$ cat config.mk
export PLATFORM = ihp-sg13g2
export DESIGN_NAME = interp_linear
export DESIGN_NICKNAME = d
export VERILOG_FILES = /design/src/rtl/interp_linear.sv
export SDC_FILE = /design/constraint.sdc
export NUM_CORES = 1
export LEC_CHECK = 0
export ABC_AREA = 0
export BUFFER_PORTS_ARGS = -buffer_cell sg13g2_buf_4
export CORE_UTILIZATION = 50
export DETAILED_ROUTE_END_ITERATION = 6
export HOLD_SLACK_MARGIN = 0.02
export PLACE_DENSITY = 0.66
export SKIP_LAST_GASP = 1
export SYNTH_ARGS = -nofsm -noshare
export SYNTH_HDL_FRONTEND = slang
export SYNTH_SLANG_ARGS = --single-unit
$ cat constraint.sdc
create_clock -name clock -period 2.5 [get_ports clock]
set_input_delay 0.25 -clock clock [delete_from_list [all_inputs] [get_ports clock]]
set_output_delay 0.25 -clock clock [all_outputs]
set_load 0.05 [all_outputs]
$ cat src/rtl/interp_linear.sv
// Linear interpolator feeding the delta-sigma modulator: buffers low-rate samples
// in a small FIFO and ramps between consecutive samples over RATIO fast clocks.
module interp_linear #(
    parameter int WIDTH      = 14,
    parameter int LOG2_RATIO = 4,
    parameter int LOG2_DEPTH = 2
) (
    input  logic             clock,
    input  logic             reset,
    input  logic [WIDTH-1:0] din,
    input  logic             din_valid,
    output logic             din_ready,
    output logic [WIDTH-1:0] vout,
    output logic             underrun
);
    localparam int DEPTH = 1 << LOG2_DEPTH;
    localparam int ACC_W = WIDTH + LOG2_RATIO;
    localparam logic [LOG2_DEPTH:0] FULL_COUNT = (LOG2_DEPTH + 1)'(DEPTH);

    typedef enum logic {IDLE, RUN} state_t;

    state_t state_reg, state_next;

    logic [WIDTH-1:0]        fifo_mem [DEPTH];
    logic [LOG2_DEPTH-1:0]   wr_ptr_reg, rd_ptr_reg;
    logic [LOG2_DEPTH:0]     count_reg;
    logic                    push, pop, boundary;
    logic [WIDTH-1:0]        head;

    logic signed [WIDTH-1:0]  prev_reg, curr_reg;
    logic signed [WIDTH:0]    delta;
    logic signed [ACC_W-1:0]  acc_reg;
    logic [LOG2_RATIO-1:0]    phase_reg;
    logic [WIDTH-1:0]         vout_reg;
    logic                     underrun_reg;

    // Ready depends only on the registered count, never on this cycle's pop.
    assign din_ready = (count_reg != FULL_COUNT);
    assign push      = din_valid && din_ready;
    assign head      = fifo_mem[rd_ptr_reg];
    assign boundary  = &phase_reg;
    assign delta     = (WIDTH + 1)'(curr_reg) - (WIDTH + 1)'(prev_reg);
    assign vout      = vout_reg;
    assign underrun  = underrun_reg;

    always_comb begin
        state_next = state_reg;
        pop        = 1'b0;
        case (state_reg)
            IDLE: begin
                if (count_reg != '0) begin
                    pop        = 1'b1;
                    state_next = RUN;
                end
            end
            RUN: begin
                if (boundary && (count_reg != '0)) begin
                    pop = 1'b1;
                end
            end
            default: state_next = IDLE;
        endcase
    end

    always_ff @(posedge clock) begin
        if (reset) begin
            state_reg <= IDLE;
        end else begin
            state_reg <= state_next;
        end
    end

    // Storage has no reset; pointers and count define what is valid.
    always_ff @(posedge clock) begin
        if (push) begin
            fifo_mem[wr_ptr_reg] <= din;
        end
    end

    always_ff @(posedge clock) begin
        if (reset) begin
            wr_ptr_reg <= '0;
            rd_ptr_reg <= '0;
            count_reg  <= '0;
        end else begin
            if (push) begin
                wr_ptr_reg <= wr_ptr_reg + 1'b1;
            end
            if (pop) begin
                rd_ptr_reg <= rd_ptr_reg + 1'b1;
            end
            if (push && !pop) begin
                count_reg <= count_reg + 1'b1;
            end else if (pop && !push) begin
                count_reg <= count_reg - 1'b1;
            end
        end
    end

    always_ff @(posedge clock) begin
        if (reset) begin
            prev_reg     <= '0;
            curr_reg     <= '0;
            acc_reg      <= '0;
            phase_reg    <= '0;
            vout_reg     <= '0;
            underrun_reg <= 1'b0;
        end else if (state_reg == IDLE) begin
            vout_reg <= '0;
            if (pop) begin
                prev_reg  <= '0;
                curr_reg  <= head;
                acc_reg   <= '0;
                phase_reg <= '0;
            end
        end else begin
            // Top WIDTH bits of acc are the floor of acc / RATIO.
            vout_reg  <= acc_reg[ACC_W-1:LOG2_RATIO];
            phase_reg <= phase_reg + 1'b1;
            if (!boundary) begin
                acc_reg <= acc_reg + ACC_W'(delta);
            end else begin
                acc_reg  <= {curr_reg, {LOG2_RATIO{1'b0}}};
                prev_reg <= curr_reg;
                if (pop) begin
                    curr_reg <= head;
                end else begin
                    underrun_reg <= 1'b1;
                end
            end
        end
    end
endmodule

* Word-level counts from Yosys, hierarchy flattened
Memory sizes are Yosys's and may differ from the RTL's. A register that Yosys moved wholly into a read port is not among the register bits.
Index checks and enable logic that the tools add are counted.
** Storage, ports and cells
- Bits in latches :: 0
- Register bits :: 73
- Bits in read-only memories :: 0
- Input bits :: 17
- Memory bits (writable) :: 56
- Memories kept :: 1
** Memories
- fifo_mem :: words 4, width 14, read ports 1, clocked after Yosys merged registers in 1, wr ports 1, line 24 : logic [WIDTH-1:0] fifo_mem [DEPTH];
** Cells by class
- Add/sub/neg operators :: 7
- Eq/ne operators :: 2
- Divide/modulo/power cells :: 0
- $mul :: 0
- Muxes and demuxes :: 21
- Reductions and logical operators :: 13
- Bitwise operators :: 2
- Shift-type cells :: 0
- $lt $le $gt $ge :: 0
** Operators by type and width (count)
- $mux 14 :: 6
- $mux 18 :: 3
- $add 18x15->18 :: 1
- $sub 14x14->15 :: 1
- $mux 4 :: 2
- $mux 3 :: 2
- $reduce_and 6->1 :: 1
- $mux 1 :: 5
- $add 2x1->2 const B :: 2
- $add 4x1->4 const B :: 1
- $logic_and 1x1->1 :: 4
- $mux 2 :: 2
- $reduce_and 4->1 :: 1
- $reduce_bool 2->1 :: 2
- $add 3x1->3 const B :: 1
- $ne 3x3->1 const B :: 1
- $reduce_bool 3->1 :: 1
- $sub 3x1->3 const B :: 1
- $logic_not 1->1 :: 2
- $ne 2x1->1 const B :: 1
- $not 1->1 :: 2
- $pmux 1 s2 :: 1
- $reduce_and 2->1 :: 1
- $reduce_or 2->1 :: 1

* Depth between registers and ports, before layout
Gate-level depths: netlist of the first run.
- Word-level depth :: 7
- Mapped depth :: 17
- Gate-level depth less buffers :: 12

* Worst setup path before layout of the first run
No wires, ideal clock.
- Path type :: register to register
- From :: reg curr_reg[4]
- To :: reg acc_reg[14]
- Arrival time :: 1956 ps
- Setup time :: 125 ps
- Path buffers :: 4
- Stages on the path, launching flop included :: 17
- Clock period less this slack :: 2081 ps
- Path slack :: 419 ps
- Cell sequence :: dfrbpq_1 buf_16 xor2_1 xnor2_1 xor2_1 and4_1 o21ai_1 a22oi_1 buf_2 nand3_1 buf_4 and2_2 buf_8 mux2_1 or2_1 a221oi_1 a21oi_1
** Between the ends
- Longest elaborated chain between the ends :: 4
** Ends and longest elaborated chain
- from (decl) :: line 30 : logic signed [WIDTH-1:0] prev_reg, curr_reg;
- from (signal assigned) :: line 103 : curr_reg <= '0;
- from (signal assigned) :: line 112 : curr_reg <= head;
- from (signal assigned) :: line 126 : curr_reg <= head;
- $sub 14x14->15 :: line 42 : assign delta = (WIDTH + 1)'(curr_reg) - (WIDTH + 1)'(prev_reg);
- $add 18x15->18 :: line 121 : acc_reg <= acc_reg + ACC_W'(delta);
- $mux 18 :: line 120 : if (!boundary) begin
- $mux 18 :: line 108 : end else if (state_reg == IDLE) begin
- to (signal assigned) :: line 121
- to (signal assigned) :: line 123 : acc_reg <= {curr_reg, {LOG2_RATIO{1'b0}}};
- to (decl) :: line 32 : logic signed [ACC_W-1:0] acc_reg;
No other way between the ends.
A chain may end at the register's enable or synchronous reset.

* Final worst setup path of the first run
- From :: reg curr_reg[6]
- To :: reg acc_reg[17]
Same word-level chain as after synthesis.

==> flow_summary_export.csv, run 1 <==
group,metric,value,unit
sta,tightest_slew,581,ps
place,place_congestion,0.482,
global_routing,grtUsagemetal3,0.128,
place,dpl-instance-area,14800,µm²
detailed_routing,drtPass1Iterations,4,
place,pre_cts_ws,161,ps
detailed_routing,metal4_wirelength,1.05,mm
global_routing,grt_use_total,0.0833,
cells_and_area,largest_reg_flops,56,
synth,syn_inst,817,
pwr,power_per_cell_area,601,nW/µm²
sta,hold_viol_final,0,
die,ioPinCount,33,
status,failed_checks,"max-fanout violations",
sta,relSlewSlack,0.768,
clocking,cts_inserted_buffers,49,
clocking,clock-root-buffer,"buf_8",
clocking,clock_path_buffers,3,
critical_path,critPathMaxFanout,6,
sta,fin_crit,2260,ps
sta,fin_skew,8.52,ps
synth,syn_area_per_cell,16.9,µm²
detailed_routing,routedWlPerCell,24.6,µm
die,tap_cells,0,
global_routing,busiest_layer,"Metal2",
global_routing,antenna_found_initial,0,
die,design.die.area,40500,µm²
sta,drv_slew,0,
global_routing,grt_max_degree,17,
cells_and_area,nets,1018,
critical_path,start_kind,"flop",
detailed_routing,dr_wl_metal3,10.5,mm
clocking,path_clk_slew,30,ps
cells_and_area,final_cells,1002,
global_routing,grt_pass1_vias,6238,
cells_and_area,final_cell_area,16300,µm²
cells_and_area,antennaDiodeCount,0,
place,hpwl,18.4,mm
sta,setup_slack,237,ps
cells_and_area,layout-drive-gt1-share,0.0888,
critical_path,cp_data_arrival_time,2510,ps
synth,synth_cell_types,35,
detailed_routing,drt-metal2-wl,13.2,mm
detailed_routing,drc,0,
pwr,ir_worst_vdd,0.0118,V
place,port_buffers,32,
detailed_routing,vias,5983,
clocking,postCtsResizedCells,0,
sta,fin_crit_sh,0.905,
sta,fin_tns_setup,0,ps
critical_path,critPathKind,"reg2reg",
detailed_routing,ant_nets,0,
critical_path,end_kind,"flop",
global_routing,grt_use_metal4,0.00132,
synth,syn_area,13800,µm²
die,start_util,0.514,
status,run_status,"complete, but fails checks",
synth,ys_seq_elements,131,
die,die_height,201,µm
clocking,h-tree-depth,5,
cells_and_area,areaGrowthSynthToFinish,18.1,%
sta,whs,90.7,ps
pwr,power.leakage,760,nW
sta,finalSetupViolCount,0,
detailed_routing,drt_iter0_markers,324,
clocking,tritoncts,"done",
cells_and_area,fillers,1393,
synth,seq_area_frac_synth,0.464,
flow_run,drv_cap,0,
sta,drv_fanout,1,
sta,fmax,0.442,GHz
detailed_routing,via_per_inst,5.97,
clocking,clock_latency,370,ps
worst_hold_path,hold_class,"in2reg",
global_routing,grtUsagemetal2,0.213,
synth,yosysWarnings,1,
global_routing,gr-total-overflow,0,
global_routing,grt_pass1_wl,39.4,mm
die,rows,43,
die,die_w,201,µm
sta,rsz0062_at_grt,"no",
critical_path,cp.required,2750,ps
detailed_routing,routed_wirelength,24.7,mm
clocking,cts.sinks,131,
place,dp_cells,946,
die,core,26900,µm²
cells_and_area,layout_common_cells,"dfrbpq_1 (131), tiehi (131), nand2_1 (89), nor2_1 (72), mux2_1 (62)",
## metal layers
| metal | share of wire | vias up |
|---|---|---|
| Metal5 | 0 | - |
| Metal4 | 0.043 | 0 |
| Metal3 | 0.42 | 174 |
| Metal2 | 0.53 | 2676 |
| Metal1 | - | 3133 |
## synth_stat cells
master    count  area [µm²]
or2_2         1        10.9
nor4_1        4        43.5
buf_1        56         406
and4_1        3        43.5
nand2b_1     19         172
nand4_1       6        65.3
or2_1        10        90.7
and3_1        2        25.4
or3_1         2        25.4
inv_1        30         163
a22oi_1      35         380
and2_2        1        10.9
xnor2_1      38         552
mux2_1       62        1120
nor2_2        2        21.8
a21o_1       12         152
nor2b_1      13         118
nand3b_1      4        50.8
buf_16        1        45.4
nor3_1       15         136
tiehi         1        7.26
nand3_1      17         154
xor2_1       18         261
mux4_1       14         533
buf_4         6        87.1
buf_2         7        63.5
a21oi_1      48         435
a21oi_2       2        29.0
a221oi_1      9         131
and2_1       28         254
dfrbpq_1    131        6420
nor2_1       72         523
nand2_1      89         646
buf_8         8         189
o21ai_1      51         463
## final timing paths
| path | start | endpoint | slack, ps | cells past startpoint |
|---|---|---|---|---|
| max | curr_reg[6] | acc_reg[17] | 240 | 13 |
| min | din[1] | fifo_mem[3][1] | 90 | 2 |
| max reg2reg | curr_reg[6] | acc_reg[17] | 240 | 13 |
| min reg2reg | acc_reg[15] | vout[11] | 290 | 1 |
## worst max-delay path, cell delays in order, from the launching register on
cell	delay [ps]
dfrbpq_1	250
xor2_1	150
xnor2_1	160
or2_2	180
and2_1	80
nor4_1	210
nand3_1	190
nand3_1	90
buf_4	120
and2_2	160
a21oi_1	110
a221oi_1	210
mux2_1	200
nand2_1	30
## report_power, final
group	total, W	switching, W	internal (W)
registers	0.00381	0.000315	0.00350
logic	0.00333	0.00179	0.00154
clock network	0.00267	0.000771	0.00190
## cell type report
type	count	area [µm²]	area share
multi-input cells	577	6450	0.395
flip-flops and latches	131	6420	0.393
clock buffers	49	1500	0.0921
tie cells	131	951	0.0582
repair buffers	81	829	0.0508
inverters	30	163	0.0100
clock inverters	3	16.3	0.00100
## logic make-up after synthesis
family          Yosys count  share of synthesized area
other cells               1                   0.000525
buf+inv                 108                     0.0690
mux                      76                      0.120
flops                   131                      0.464
simple gates            288                      0.173
compound gates          157                      0.115
xor+xnor                 56                     0.0588
## through the flow
stage                      util  total power (W)
after floorplan               -          0.00661
after global placement    0.549          0.00697
after detailed placement  0.549          0.00705
after CTS                 0.606          0.00976
after global routing      0.607           0.0103
final                     0.607          0.00981
## repair_timing
action,in CTS,in global routing
setup buffers,0,4
setup endpoints to repair,0,5
hold buffers,0,0
Note: power is estimated with default switching activity, not from simulation.
==> run 2, diff against run 1 <==
--- a/config.mk
+++ b/config.mk
@@ -7,10 +7,12 @@
 export LEC_CHECK = 0
 export ABC_AREA = 0
 export BUFFER_PORTS_ARGS = -buffer_cell sg13g2_buf_4
+export CORE_ASPECT_RATIO = 0.5
 export CORE_UTILIZATION = 50
 export DETAILED_ROUTE_END_ITERATION = 6
 export HOLD_SLACK_MARGIN = 0.02
 export PLACE_DENSITY = 0.66
+export SETUP_SLACK_MARGIN = 0.02
 export SKIP_LAST_GASP = 1
 export SYNTH_ARGS = -nofsm -noshare
 export SYNTH_HDL_FRONTEND = slang
==> run 2 against run 1 <==
Net effect: the flow still finishes with violations (max-fanout violations); routed wire length is 1.7% lower; via count fell by 0.30%; setup slack gained 23 ps; critical path depth decreased by 1.
==> flow_summary_export.csv, run 2 (synthesized netlist as in run 1, its figures left out) <==
group,metric,value,unit
status,run_status,"complete, but fails checks",
status,failed_checks,"max-fanout violations",
flow_run,drv_cap,0,
clocking,cts_inserted_buffers,49,
critical_path,start_kind,"flop",
clocking,h-tree-depth,5,
clocking,path_clk_slew,20,ps
place,pre_cts_ws,233,ps
detailed_routing,drtPass1Iterations,5,
cells_and_area,nets,1022,
cells_and_area,final_core_util,0.615,
cells_and_area,layout_common_cells,"dfrbpq_1 (131), tiehi (131), nand2_1 (89), nor2_1 (72), mux2_1 (62)",
die,rows,30,
sta,drv_fanout,1,
die,ioPinCount,33,
clocking,clock_latency,360,ps
pwr,power_per_cell_area,599,nW/µm²
die,core,26600,µm²
die,start_util,0.520,
critical_path,cp.required,2730,ps
sta,finalSetupViolCount,0,
global_routing,grt_pass1_wl,39.1,mm
pwr,power.total,0.00980,W
place,port_buffers,32,
place,place_congestion,0.486,
cells_and_area,layout-drive-gt1-share,0.0895,
detailed_routing,vias,5965,
sta,fin_crit,2240,ps
worst_hold_path,hold_class,"in2reg",
sta,setup_slack,260,ps
place,dp_cells,950,
global_routing,grt_use_total,0.0790,
die,tap_cells,0,
detailed_routing,drt_iter0_markers,336,
detailed_routing,routed_wirelength,24.3,mm
detailed_routing,ant_nets,0,
critical_path,critPathKind,"reg2reg",
sta,rsz0062_at_grt,"yes",
die,design.die.area,41200,µm²
clocking,postCtsResizedCells,0,
die,die_height,153,µm
sta,relSlewSlack,0.835,
global_routing,antenna_found_initial,0,
sta,tightest_slew,414,ps
cells_and_area,largest_reg_flops,56,
critical_path,end_kind,"flop",
cells_and_area,antennaDiodeCount,0,
global_routing,gr-total-overflow,0,
clocking,tritoncts,"done",
sta,fin_skew,6.37,ps
sta,drv_slew,0,
critical_path,critPathMaxFanout,6,
pwr,ir_worst_vdd,0.0196,V
sta,hold_viol_final,0,
clocking,clock_path_buffers,3,
clocking,clock-root-buffer,"buf_8",
sta,fin_crit_sh,0.896,
sta,fmax,0.447,GHz
clocking,cts.sinks,131,
pwr,power.leakage,742,nW
cells_and_area,final_cells,1006,
cells_and_area,areaGrowthSynthToFinish,18.3,%
die,die_w,270,µm
detailed_routing,drc,0,
detailed_routing,routedWlPerCell,24.1,µm
detailed_routing,via_per_inst,5.93,
global_routing,grt_pass1_vias,6138,
global_routing,grt_max_degree,17,
place,hpwl,18.1,mm
critical_path,cp_data_arrival_time,2470,ps
==> run 2: cell types whose count changed in the layout (fill, tap and decap cells not counted), sizes merged <==
cell,delta
buf,+4
==> run 2: worst paths after layout <==
kind,slack (ps),endpoint,startpoint,cells after the start
worst max-delay path,260,acc_reg[15],curr_reg[7],12
worst min register to register,300,vout[13],acc_reg[17],1
worst min-delay path,50,state_reg,reset,2
worst max register to register,260,acc_reg[15],curr_reg[7],12
==> run 2: repair_timing <==
item	in CTS	in global routing
hold buffers	0	0
setup buffers	0	4
endpoints found under the setup margin	0	5
==> run 2: power breakdown <==
| group | total, W | internal [W] | switching [W] |
|---|---|---|---|
| sequential | 0.00379 | 0.00350 | 0.000293 |
| combinational | 0.00331 | 0.00152 | 0.00179 |
| clock | 0.00269 | 0.00190 | 0.000797 |
| total | 0.00980 | 0.00691 | 0.00288 |
==> run 2: cell type report <==
| cell class | count | area [µm²] |
|---|---|---|
| tie cells | 131 | 951 |
| clock buffers | 49 | 1500 |
| repair buffers | 85 | 855 |
| multi-input cells | 577 | 6450 |
| inverters | 30 | 163 |
| flip-flops and latches | 131 | 6420 |
| clock inverters | 3 | 16.3 |
| fillers | 1370 | 10300 |
==> run 2: metrics by stage <==
stage                     TNS [ps]  area, µm²  hold slack (ps)
after floorplan                  0      14800              275
after global placement           0      14800              288
after detailed placement         0      14800              301
after CTS                        0      16300             48.7
after global routing         -3.13      16400             45.1
final                            0      16400             54.5
==> run 2: layer usage <==
layer	global-route usage	wire, µm	up-vias
Metal1	-	-	3143
Metal2	0.187	12400	2694
Metal4	0.00147	729	2
Metal3	0.133	11200	126
Metal5	0	8	-
==> run 2: critical path, stage by stage (launching register included) <==
cell and delay (ps):
dfrbpq_1 270, nor2_1 80, o21ai_1 240, a21oi_1 130, o21ai_1 120, o21ai_1 140, nor3_1 200, nand3_1 260
and2_2 200, o21ai_1 140, a22oi_1 120, xnor2_1 120, o21ai_1 90
==> run 3, diff against run 2 <==
--- a/config.mk
+++ b/config.mk
@@ -10,6 +10,7 @@
 export CORE_ASPECT_RATIO = 0.5
 export CORE_UTILIZATION = 50
 export DETAILED_ROUTE_END_ITERATION = 6
+export GPL_TIMING_DRIVEN = 0
 export HOLD_SLACK_MARGIN = 0.02
 export PLACE_DENSITY = 0.66
 export SETUP_SLACK_MARGIN = 0.02
==> run 3 against run 2 <==
Net effect: the run still ends with max-fanout violations unresolved; power rose by 4.1%; sequential share of layout area is 1.6 points lower; clock skew grew 6.1 ps; sequential power down 3%; setup slack worse by 22 ps; die area is the same; routed wire length increased by 5.5%; count of clock-buffer cells in the layout is the same; register-to-register slack worse by 20 ps; utilization grew 2.6 points; via count grew 2.5%; largest cell class unchanged; highest routed layer unchanged.
==> flow_summary_export.csv, run 3 (synthesized netlist as in run 1, its figures left out) <==
group,metric,value,unit
die,die_w,270,µm
cells_and_area,fillers,1320,
sta,rsz0062_at_grt,"no",
die,core,26600,µm²
global_routing,gr-total-overflow,0,
status,run_status,"complete, but fails checks",
clocking,clock_path_buffers,3,
clocking,path_clk_slew,30,ps
pwr,clockPowerShare,0.265,
worst_hold_path,min_from,"din[7]",
global_routing,antenna_found_initial,0,
sta,drv_slew,0,
clocking,tritoncts,"done",
cells_and_area,nets,1086,
pwr,seq_power_share,0.358,
critical_path,cp_data_arrival_time,2500,ps
detailed_routing,metal4_wirelength,742,µm
die,ioPinCount,33,
die,start_util,0.520,
die,rows,30,
critical_path,r2r-start,"curr_reg[2]",
critical_path,r2r_slack,240,ps
place,port_buffers,31,
flow_run,drv_cap,0,
detailed_routing,drt-metal2-wl,12.9,mm
cells_and_area,register_area,6420,µm²
critical_path,critPathMaxFanout,8,
cells_and_area,areaGrowthSynthToFinish,23.3,%
sta,fin_skew,12.4,ps
place,pre_cts_ws,106,ps
pwr,p_int,0.00720,W
cells_and_area,multi_input_area,6460,µm²
detailed_routing,drt_iter0_markers,282,
worst_hold_path,hold_end,"fifo_mem[0][7]",
status,failed_checks,"max-fanout violations",
sta,fin_crit_sh,0.904,
sta,tightest_slew,558,ps
detailed_routing,routed_wirelength,25.6,mm
sta,setup_slack,239,ps
die,die_height,153,µm
critical_path,slowest_stage,"nor4_1",
clocking,cts.sinks,131,
detailed_routing,vias,6117,
worst_hold_path,hold_depth,2,
sta,fin_tns_setup,0,ps
cells_and_area,layout_common_cells,"dfrbpq_1 (131), tiehi (131), buf_1 (93), nand2_1 (88), nor2_1 (72)",
cells_and_area,largest_reg_flops,56,
sta,drv_fanout,1,
die,design.die.area,41200,µm²
sta,relSlewSlack,0.777,
detailed_routing,via_per_inst,5.72,
pwr,combPwrFrac,0.377,
detailed_routing,drc,0,
pwr,power.leakage,711,nW
clocking,h-tree-depth,5,
cells_and_area,final_core_util,0.641,
global_routing,grt_max_degree,17,
sta,fin_crit,2260,ps
sta,whs,87.1,ps
cells_and_area,antennaDiodeCount,0,
detailed_routing,ant_nets,0,
cells_and_area,layout-drive-gt1-share,0.105,
critical_path,r2r-end,"acc_reg[14]",
critical_path,end_kind,"flop",
detailed_routing,dr_wl_metal3,11.9,mm
sta,fmax,0.442,GHz
detailed_routing,routedWlPerCell,23.9,µm
clocking,cts_inserted_buffers,49,
sta,hold_viol_final,0,
global_routing,grt_pass1_wl,41.6,mm
critical_path,critPathKind,"reg2reg",
pwr,power_per_cell_area,598,nW/µm²
critical_path,cp.required,2740,ps
pwr,p_sw,0.00300,W
pwr,ir_worst_vdd,0.0392,V
critical_path,slowest_delay,210,ps
worst_hold_path,hold_class,"in2reg",
clocking,clock-root-buffer,"buf_8",
critical_path,start_kind,"flop",
clocking,cts.hold.buffers_added,0,
pwr,p_sw_frac,0.294,
clocking,clock_latency,370,ps
place,hpwl,18.8,mm
critical_path,reg2reg_depth,17,
sta,finalSetupViolCount,0,
detailed_routing,drtPass1Iterations,5,
global_routing,grt_pass1_vias,6421,
global_routing,grt_use_total,0.0845,
place,place_congestion,0.464,
critical_path,crit_path_cell_trace,"buf_2 -> nor2_1 -> o21ai_1 -> buf_2 -> o21ai_1 -> a21oi_1 -> nor4_1 -> nand3_1 -> buf_4 -> nand3_1 -> buf_4 -> and2_2 -> buf_8 -> mux2_1 -> or2_1 -> a221oi_1 -> a21oi_1",
die,tap_cells,0,
-- run 3: power by group through the flow --
| stage | Combinational, W | Clock, W | Sequential [W] |
|---|---|---|---|
| floorplan | 0.00298 | 0 | 0.00363 |
| global placement | 0.00365 | 0 | 0.00365 |
| detailed placement | 0.00376 | 0 | 0.00366 |
| CTS | 0.00380 | 0.00272 | 0.00365 |
| global route | 0.00429 | 0.00284 | 0.00369 |
| finish | 0.00384 | 0.00270 | 0.00366 |
-- run 3: repair_timing --
action / CTS / global route
resized for setup: 0 / 3
endpoints found under the setup margin: 0 / 5
setup buffers: 0 / 9
-- run 3: layout make-up --
class                           count  share of cell area
Multi-Input combinational cell    577               0.379
Sequential cell                   131               0.376
Clock buffer                       49              0.0882
Tie cell                          131              0.0558
Buffer                             77              0.0460
Timing Repair Buffer               72              0.0445
Inverter                           30             0.00958
Clock inverter                      3            0.000958
-- run 3: worst max path at each step --
| stage | startpoint | end | slack [ps] | cells after the start |
|---|---|---|---|---|
| floorplan | curr_reg[4] | acc_reg[14] | 420 | 16 |
| global placement | curr_reg[4] | acc_reg[15] | 150 | 16 |
| detailed placement | curr_reg[4] | acc_reg[14] | 110 | 16 |
| CTS | curr_reg[4] | acc_reg[14] | 80 | 16 |
| global route | curr_reg[5] | acc_reg[15] | 20 | 16 |
| finish | curr_reg[2] | acc_reg[14] | 240 | 17 |
-- run 3: per-stage QoR --
step	std cells	power (W)	instance area (µm²)
2_1_floorplan	947	0.00661	14800
3_3_place_gp	978	0.00730	15200
3_5_place_dp	1010	0.00743	15500
4_1_cts	1062	0.0102	17000
5_1_grt	1070	0.0108	17100
6_report	1070	0.0102	17100
-- run 3: routing by layer --
layer	track usage	part of all wire	vias up
Metal1	-	-	3276
Metal2	0.197	0.50	2710
Metal3	0.145	0.47	129
Metal4	0.00189	0.029	2
Metal5	0	0.0016	-
-- run 3: critical path, delay by kind of cell (launching register included) --
kind	cells	cell delay, ps
buffers and inverters	5	530
muxes	1	190
DFF	1	170
and+or+nand+nor	6	710
AOI/OAI and AO/OA	5	560
